==> src/rtl/ssd_display_scheduler.sv <==
// ssd_display_scheduler: round-robin sharing of the two-digit display with a minimum dwell per value
module ssd_display_scheduler #(
   parameter int DWELL_CYCLES = 125_000_000,
   parameter int CNT_W        = 27
) (
   input  logic       i_clock_125MHz,
   input  logic       i_reset,
   input  logic       i_req0_valid,
   input  logic [7:0] i_req0_data,
   output logic       o_req0_ready,
   input  logic       i_req1_valid,
   input  logic [7:0] i_req1_data,
   output logic       o_req1_ready,
   input  logic       i_freeze,
   output logic [7:0] o_data,
   output logic       o_owner,
   output logic       o_busy
);
   typedef enum logic {IDLE, SHOW} state_t;
   localparam logic [CNT_W-1:0] LOAD = CNT_W'(DWELL_CYCLES - 1);
   state_t           state;
   logic [CNT_W-1:0] count;
   logic             last_grant;
   logic             open;
   // grant the lone valid requester, or on a tie the one not granted last time
   always_comb begin
      open         = state == IDLE && !i_freeze && !i_reset;
      o_req0_ready = open && i_req0_valid && (!i_req1_valid || last_grant);
      o_req1_ready = open && i_req1_valid && !(i_req0_valid && last_grant);
   end
   // accept one value, then hold it for the dwell window; freeze pauses everything
   always_ff @(posedge i_clock_125MHz or posedge i_reset) begin
      if (i_reset) begin
         state      <= IDLE;
         count      <= '0;
         last_grant <= 1'b1;
         o_data     <= 8'h00;
         o_owner    <= 1'b0;
         o_busy     <= 1'b0;
      end else if (state == IDLE) begin
         if (o_req0_ready || o_req1_ready) begin
            o_data     <= o_req1_ready ? i_req1_data : i_req0_data;
            o_owner    <= o_req1_ready;
            last_grant <= o_req1_ready;
            count      <= LOAD;
            state      <= SHOW;
            o_busy     <= 1'b1;
         end
      end else if (!i_freeze) begin
         if (count == '0) begin
            state  <= IDLE;
            o_busy <= 1'b0;
         end else begin
            count <= count - CNT_W'(1);
         end
      end
   end
endmodule

==> config.mk <==
export PLATFORM = asap7
export DESIGN_NAME = ssd_display_scheduler
export DESIGN_NICKNAME = d
export VERILOG_FILES = /design/src/rtl/ssd_display_scheduler.sv
export SDC_FILE = /design/constraint.sdc
export NUM_CORES = 1
export LEC_CHECK = 0
export ABC_AREA = 1
export BUFFER_PORTS_ARGS = -buffer_cell BUFx4_ASAP7_75t_R
export CAP_MARGIN = 30
export CORE_UTILIZATION = 56
export CORNER = TC
export CTS_BUF_LIST = BUFx2_ASAP7_75t_R BUFx4_ASAP7_75t_R BUFx8_ASAP7_75t_R
export DETAILED_ROUTE_END_ITERATION = 12
export PLACE_DENSITY_LB_ADDON = 0.25
export RECOVER_POWER = 50
export SLEW_MARGIN = 25
export SYNTH_ARGS = -nofsm -noshare
export SYNTH_HDL_FRONTEND = slang
export SYNTH_SLANG_ARGS = --single-unit
==> constraint.sdc <==
# times in ps, capacitances in fF
create_clock -name i_clock_125MHz -period 462 [get_ports i_clock_125MHz]
set_input_delay 46.2 -clock i_clock_125MHz [delete_from_list [all_inputs] [get_ports i_clock_125MHz]]
set_output_delay 46.2 -clock i_clock_125MHz [all_outputs]
set_load 1 [all_outputs]
**Yosys cells after proc, flatten, opt, wreduce, memory -nomap -nowiden**

Cells that the tools add are included.

- Add/sub/neg operators: 1
- Multiply operators: 0
- Divide/modulo/power cells: 0
- $lt $le $gt $ge: 0
- Eq/ne operators: 3
- Shift-type cells: 0
- Mux-type cells: 13
- Bitwise operators: 1
- Reductions and logical operators: 18

Operator list:

| cell | count |
|---|---|
| $mux W27 | 4 |
| $logic_not A27 Y1 | 1 |
| $sub A27 B1 Y27 const B | 1 |
| $mux W1 | 8 |
| $mux W8 | 1 |
| $logic_and A1 B1 Y1 | 7 |
| $reduce_and A3 Y1 | 2 |
| $logic_not A1 Y1 | 4 |
| $ne A2 B2 Y1 const B | 2 |
| $logic_or A1 B1 Y1 | 2 |
| $ne A2 B1 Y1 const B | 1 |
| $reduce_and A2 Y1 | 1 |
| $reduce_bool A2 Y1 | 1 |
| $not A1 Y1 | 1 |

- Register bits: 39
- Bits in latches: 0
- RAM bits: 0
- Bits in read-only memories: 0
- Output and inout bits: 12
- Word-level logic and storage cells: 42
- Memories: 0

**Depth between registers and ports, before layout**

Gate-level depths: netlist of run 1.

- Depth in word-level cells: 8
- Mapped depth: 10

**Worst setup path after synthesis of run 1**

Ideal clock, no wire load.

- Kind: in2reg
- Start point: input port i_reset
- End point: register count[2]
- Arrival: 328.9 ps
- Setup slack: 111.1 ps
- Stages on the path: 9
- Path buffers: 1
- Cell sequence: INVx2 -> AND3x1 -> OAI21x1 -> AOI21x1 -> OAI21x1 -> BUFx6f -> INVx2 -> NAND2x1 -> NAND2x1

- Word-level cells in the longest chain between the ends: 7
- Elaborated cells between the ends (all ways): 9
- Classes of those cells: reduce/logical: 9

RTL lines:

| element | line | RTL |
|---|---|---|
| start, declared | 7 | `input logic i_reset,` |
| $logic_not A1 Y1 (no line) (*) | n/a |  |
| $logic_and A1 B1 Y1 (*) | 27 | `open = state == IDLE && !i_freeze && !i_reset;` |
| $logic_and A1 B1 Y1 (on tied branches) (2 in a row) | 28, 29 |  |
| $logic_or A1 B1 Y1 (*) | 41 | `if (o_req0_ready \|\| o_req1_ready) begin` |
| $reduce_bool A2 Y1 (no line) (*) | n/a |  |
| $reduce_and A3 Y1 (no line) (*) | n/a |  |
| end signal, assigned | 54 | `count <= count - CNT_W'(1);` |
| end, declared | 22 | `logic [CNT_W-1:0] count;` |

Every way passes the cells marked *; elsewhere a longest branch is shown, timed or not.
A chain may end at the register's enable or synchronous reset.

**Worst setup path after layout of run 1**

- Start point: register count[0]
- End point: register count[12]

- Word-level cells in the longest chain between the ends: 4
- Elaborated cells between the ends (all ways): 7
- Classes of those cells: add/sub: 1; eq/ne: 1; mux: 3; reduce/logical: 2

RTL lines:

| element | line | RTL |
|---|---|---|
| $sub A27 B1 Y27 | 54 |  |
| $mux W27 | 50 | `if (count == '0) begin` |
| $mux W27 | 49 | `end else if (!i_freeze) begin` |
| $mux W27 | 40 | `end else if (state == IDLE) begin` |

Parallel ways exist; a longest one is shown, timed or not. The select of a mux whose other input is x is not followed.

==> impl_metrics.tcl, run 1 <==
set metrics [dict create \
    synth_area_per_cell_sq_um 0.134 \
    drt-initial-drc-count 41 \
    final-setup-viol-count 0 \
    drive_gt1_share_pct 20.9 \
    area_added_between_synthesis_and_finish_pct 16.5 \
    path_class "flop to flop" \
    worstPathRequired_ps 497 \
    first_global_vias 2583 \
    synth_area_sq_um 40.3 \
    clk_transition_reported_paths_ps 35 \
    antenna_cells_inserted 0 \
    detail_route.vias_per_cell 6.19 \
    regToRegSetupSlack_ps 64 \
    postCtsSetupRepairBufs 0 \
    ys_ff_latch 39 \
    grt_first_pass_wirelength_mm 1.15 \
    clk_latency_ps 53 \
    finalWeightedCongestion 0.571 \
    final_cell_mix "NAND2x1_ASAP7_75t_R, INVx1_ASAP7_75t_R, DFFASRHQNx1_ASAP7_75t_R, TIEHIx1_ASAP7_75t_R, BUFx4_ASAP7_75t_R" \
    coreArea_sq_um 70.5 \
    timing.critical_path.to_type "flop" \
    synthSimpleGateAreaFrac_pct 29.8 \
    fp.dieW_um 10.5 \
    top_level_ports 33 \
    timing.final.ws_setup_ps 63.6 \
    crit_path_start_kind "flop" \
    route.m3.wl_um 334 \
    yosysUniqueCellTypes 25 \
    fin_nets 395 \
    grt_overflow_total 0 \
    synth_compound_gate_area_share_pct 21.0 \
    power.ir.vdd_worst_uv 2550 \
    ctsRootBufferMaster "BUFx2_ASAP7_75t_R" \
    crit_arrival_ps 433 \
    io_buffers 32 \
    synth_xor_area_share_pct 4.38 \
    fin_area_sq_um 47.0 \
    finalClockSkew_ps 4.39 \
    share_of_the_yosys_chip_area_belonging_to_registers_pct 36.7 \
    slew_violations 0 \
    gate_count_after_technology_mapping 301 \
    totalNegativeSetupSlack_ps 0 \
    numCtsBuffers 5 \
    detailroute.wirelength.m4_um 72 \
    vias 2697 \
    routed_length_per_placed_instance_um 1.52 \
    initial_utilization_pct 57.2 \
    slew-limit-headroom_pct 45.1 \
    total_power_uw 502 \
    timing.final.hold_violations 0 \
    die_area_sq_um 110 \
    placement.setup.worst_slack_ps 56.9 \
    placement.cell_area_sq_um 46.4 \
    htree_levels 2 \
    global_route.usage.total_pct 7.85 \
    layout_commonest_cell "NAND2x1_ASAP7_75t_R" \
    route.detailed.drc 0 \
    cts_hold_buf 0 \
    clk_path_buf_depth 2 \
    synth_warnings 1 \
    cts_resized 0 \
    number_of_clock_sinks_seen_by_cts 39 \
    synth-adder-area-share_pct 0 \
    synth_comb_area_leader "simple AND/OR/NAND/NOR gates" \
    fin_crit_sh_pct 86.2 \
    power.density_nw_per_um2 10700 \
    m2_length_um 249 \
    wl_um 664 \
    standard_cell_rows 31 \
    grt_start_max_net_pins 40 \
    clock_tree_from_tritoncts "done" \
    die-height_um 10.5 \
    maxCapViolations 0 \
    dpl.hpwl_um 515 \
    outcome "finished clean" \
    rsz0062_at_grt "no" \
    worst-path-max-fanout 13 \
    fmaxAchievable_ghz 2.51 \
    leakage_uw 0.0322 \
    hold_path.class "input port to flop" \
    shortest_period_the_worst_path_allows_ps 398 \
    drt-pass1-iter-count 2 \
    count_of_nets_left_with_antenna_violations_after_detail_routing 0 \
    worst-slew-pin-transition_ps 176 \
]
## cells by family (layout without fill, tap and decap cells)
family	count (synthesis)	after routing
AND/OR/NAND/NOR	118	118
other	1	39
XOR/XNOR	11	11
buffers and inverters	55	90
flip-flops	39	39
AO/OA/AOI/OAI	77	77
## worst max-delay path: stages, from the launching register on
cell and delay [ps]:
DFFASRHQNx1_ASAP7_75t_R 88, NAND2x2_ASAP7_75t_R 36, NOR2x2_ASAP7_75t_R 32, NAND2x2_ASAP7_75t_R 36
NOR2x2_ASAP7_75t_R 34, NAND2x2_ASAP7_75t_R 24, OAI21x1_ASAP7_75t_R 53, BUFx6f_ASAP7_75t_R 50
OAI21x1_ASAP7_75t_R 18
## state kept, by name (all words and copies together) (netlist names)
| name | cells |
|---|---|
| count | 27 |
| o_data | 8 |
| state | 1 |
| last_grant | 1 |
| o_owner | 1 |
| o_busy | 1 |
## worst paths after layout
| check | end | depth (start not counted) | startpoint |
|---|---|---|---|
| setup / recovery | count[12] | 8 | count[0] |
| min in group asynchronous | o_owner | 3 | i_reset |
| max in group asynchronous | last_grant | 3 | i_reset |
| hold / removal | o_busy | 3 | i_freeze |
| hold reg to reg | o_busy | 1 | o_busy |
| setup reg to reg | count[12] | 8 | count[0] |
## per-layer routing
layer | global-route usage, % | part of all wire, % | up-vias
M7 | 0 | 0 | -
M6 | 0 | 0 | 0
M4 | 3.71 | 11 | 7
M3 | 15.9 | 50 | 124
M1 | - | - | 1066
M2 | 17.4 | 38 | 1500
M5 | 1.34 | 1.1 | 0
## Yosys cell counts
library cell	n	share of area, %
BUFx12f_ASAP7_75t_R	2	1.3
NAND2x1_ASAP7_75t_R	57	12
INVx1_ASAP7_75t_R	44	4.8
OR4x1_ASAP7_75t_R	1	0.25
BUFx2_ASAP7_75t_R	4	0.72
OA21x2_ASAP7_75t_R	6	1.5
BUFx6f_ASAP7_75t_R	2	0.72
AND4x1_ASAP7_75t_R	2	0.51
NOR2x1_ASAP7_75t_R	19	4.1
AND3x1_ASAP7_75t_R	1	0.22
XOR2x2_ASAP7_75t_R	11	4.4
OAI21x1_ASAP7_75t_R	29	8.4
NAND3x1_ASAP7_75t_R	9	3.6
NAND2x2_ASAP7_75t_R	9	3.3
BUFx3_ASAP7_75t_R	1	0.22
AOI21x1_ASAP7_75t_R	15	4.3
AO22x1_ASAP7_75t_R	8	2.6
INVx2_ASAP7_75t_R	2	0.29
DFFASRHQNx1_ASAP7_75t_R	39	37
NOR2x2_ASAP7_75t_R	2	0.72
OR3x1_ASAP7_75t_R	8	1.7
AO21x1_ASAP7_75t_R	19	4.1
AND2x2_ASAP7_75t_R	5	1.1
NOR3x1_ASAP7_75t_R	5	2.0
TIEHIx1_ASAP7_75t_R	1	0.11
## through the flow
step | util (%) | hold WS, ps | std cells
floorplan | - | 51.0 | 339
global placement | 65.8 | 58.5 | 429
detailed placement | 65.8 | 59.4 | 429
CTS | 66.7 | 13.9 | 436
global route | 66.6 | 11.7 | 436
finish | 66.6 | 16.3 | 436
## where the power goes
part           total, uW  internal, uW  switching [uW]  leakage, uW
Combinational        265           114             151       0.0249
Sequential           186           148            38.0      0.00668
Clock               51.1          18.9            32.2     0.000631
## area by class of cell
cell class,instances,area [sq um]
Multi-Input combinational cell,206,22.2
Tie cell,39,1.71
Tap cell,62,1.81
Clock inverter,1,0.0583
Sequential cell,39,14.8
Fill cell,392,23.5
Inverter,46,2.03
Clock buffer,6,0.539
Timing Repair Buffer,37,3.81
No activity file was read; power rests on OpenSTA's default activity.
==> run 2: changes to the inputs <==
--- a/config.mk
+++ b/config.mk
@@ -7,13 +7,12 @@
 export LEC_CHECK = 0
 export ABC_AREA = 1
 export BUFFER_PORTS_ARGS = -buffer_cell BUFx4_ASAP7_75t_R
-export CAP_MARGIN = 30
+export CAP_MARGIN = 20
 export CORE_UTILIZATION = 56
 export CORNER = TC
 export CTS_BUF_LIST = BUFx2_ASAP7_75t_R BUFx4_ASAP7_75t_R BUFx8_ASAP7_75t_R
 export DETAILED_ROUTE_END_ITERATION = 12
 export PLACE_DENSITY_LB_ADDON = 0.25
-export RECOVER_POWER = 50
 export SLEW_MARGIN = 25
 export SYNTH_ARGS = -nofsm -noshare
 export SYNTH_HDL_FRONTEND = slang
==> run 2 against run 1 <==
- cell area about the same
- setup slack about the same
- sequential cell count unchanged
- clock skew about the same
- combinational power about the same
- largest power group unchanged
- total power about the same
- utilization about the same
- highest routed layer unchanged
- via count up 0.19%
- clock power about the same
- register-to-register slack about the same
- global-route usage unchanged
==> impl_metrics.tcl, run 2 (synthesis results as in run 1) <==
set metrics [dict create \
    crit_path_start_kind "flop" \
    route.detailed.drc 0 \
    leakage_uw 0.0323 \
    maxCapViolations 0 \
    fp.dieW_um 10.5 \
    timing.critical_path.to "count[12]" \
    regToRegSetupSlack_ps 64 \
    wl_um 664 \
    drive_gt1_share_pct 21.1 \
    power.ir.vdd_worst_uv 2550 \
    standard_cell_rows 31 \
    vias 2702 \
    ctsRootBufferMaster "BUFx2_ASAP7_75t_R" \
    final-setup-viol-count 0 \
    hold_path.startpoint "i_freeze" \
    placement.setup.worst_slack_ps 56.9 \
    drt-initial-drc-count 41 \
    timing.critical_path.to_type "flop" \
    crit-reg2reg-capture "count[12]" \
    fmaxAchievable_ghz 2.51 \
    detail_route.vias_per_cell 6.20 \
    rsz0062_at_grt "no" \
    most_flop_heavy_register "count" \
    die-height_um 10.5 \
    final_cell_mix "NAND2x1_ASAP7_75t_R, INVx1_ASAP7_75t_R, DFFASRHQNx1_ASAP7_75t_R, TIEHIx1_ASAP7_75t_R, BUFx4_ASAP7_75t_R" \
    slew_violations 0 \
    layout.filler_cells 390 \
    routed_length_per_placed_instance_um 1.52 \
    shortest_period_the_worst_path_allows_ps 398 \
    largest_reg_flops 27 \
    hold_path.class "input port to flop" \
    io_buffers 32 \
    top_regs "count: 27 flops, o_data: 8 flops" \
    clk_path_buf_depth 2 \
    antenna_cells_inserted 0 \
    crit_arrival_ps 433 \
    grt_first_pass_wirelength_mm 1.15 \
    numCtsBuffers 5 \
    dpl.cell_count 429 \
    fin_util_pct 66.7 \
    slowest_delay_ps 88 \
    first_global_vias 2583 \
    die_area_sq_um 110 \
    worst_r2r_path_depth 8 \
    initial_utilization_pct 57.2 \
    timing.final.ws_setup_ps 63.6 \
    area_added_between_synthesis_and_finish_pct 16.6 \
    htree_levels 2 \
    timing.critical_path.mode_cell "NAND2x2_ASAP7_75t_R" \
    timing.critical_path.cells "NAND2x2, NOR2x2, NAND2x2, NOR2x2, NAND2x2, OAI21x1, BUFx6f, OAI21x1" \
    outcome "finished clean" \
    count_of_nets_left_with_antenna_violations_after_detail_routing 0 \
    cts_resized 0 \
    instances_no_fill 436 \
    worst-path-max-fanout 13 \
    finalClockSkew_ps 4.40 \
    drt-pass1-iter-count 2 \
    timing.rr.start "count[0]" \
    dpl.hpwl_um 515 \
    top_level_ports 33 \
    coreArea_sq_um 70.5 \
    postCtsSetupRepairBufs 0 \
    fin_nets 395 \
    clk_transition_reported_paths_ps 35 \
    worstPathRequired_ps 497 \
    grt_overflow_total 0 \
    finalWeightedCongestion 0.571 \
    cp-startpoint "count[0]" \
    critical_path.slowest_cell "DFFASRHQNx1_ASAP7_75t_R" \
    clk_latency_ps 53 \
    hold_slack_ps 16.2 \
    fin_crit_sh_pct 86.2 \
    slew-limit-headroom_pct 55.5 \
    cts_hold_buf 0 \
    power.density_nw_per_um2 10700 \
    path_class "flop to flop" \
    worst-slew-pin-transition_ps 143 \
    number_of_clock_sinks_seen_by_cts 39 \
    layout_commonest_cell "NAND2x1_ASAP7_75t_R" \
    totalNegativeSetupSlack_ps 0 \
    grt_start_max_net_pins 40 \
    global_route.usage.total_pct 7.85 \
    clock_tree_from_tritoncts "done" \
    timing.final.hold_violations 0 \
]
==> run 2: power by group <==
part / internal, uW / switching, uW
Combinational: 114 / 151
Sequential: 148 / 38.0
Clock: 18.9 / 32.3
==> run 2: area by class of cell <==
| cell class | instances | area, sq um | area share [%] |
|---|---|---|---|
| multi-input combinational | 206 | 22.2 | 47.3 |
| tap | 62 | 1.81 | 3.85 |
| inverter | 46 | 2.04 | 4.34 |
| sequential | 39 | 14.8 | 31.5 |
| clock inverter | 1 | 0.0583 | 0.124 |
| tie | 39 | 1.71 | 3.63 |
| clock buffer | 6 | 0.539 | 1.15 |
| timing repair buffer | 37 | 3.82 | 8.13 |
==> run 2: how the worst min path moves through the flow <==
stage | to | depth (start not counted) | slack (ps)
after floorplan | o_busy | 2 | 51
after global placement | o_busy | 1 | 58
after detailed placement | o_busy | 1 | 59
after CTS | o_busy | 3 | 14
after global routing | o_busy | 3 | 12
final | o_busy | 3 | 16
==> run 2: metal layers <==
| layer | share of wire, % | wire length, um | global-route usage [%] |
|---|---|---|---|
| M6 | 0 | 0 | 0 |
| M5 | 1.1 | 7 | 1.34 |
| M4 | 11 | 72 | 3.71 |
| M7 | 0 | 0 | 0 |
| M2 | 38 | 249 | 17.4 |
| M3 | 50 | 334 | 15.9 |
==> run 2: stage by stage <==
step | total power [uW] | cell area, sq um
CTS | 504 | 47.0
floorplan | 410 | 42.0
global placement | 451 | 46.4
finish | 502 | 47.0
global route | 523 | 47.0
detailed placement | 454 | 46.4
==> run 2: critical path, delay by kind of cell, from the launching register on <==
family / cells / cell delay (ps)
buf+inv: 1 / 50
flops: 1 / 88
simple gates: 5 / 162
compound gates: 2 / 71
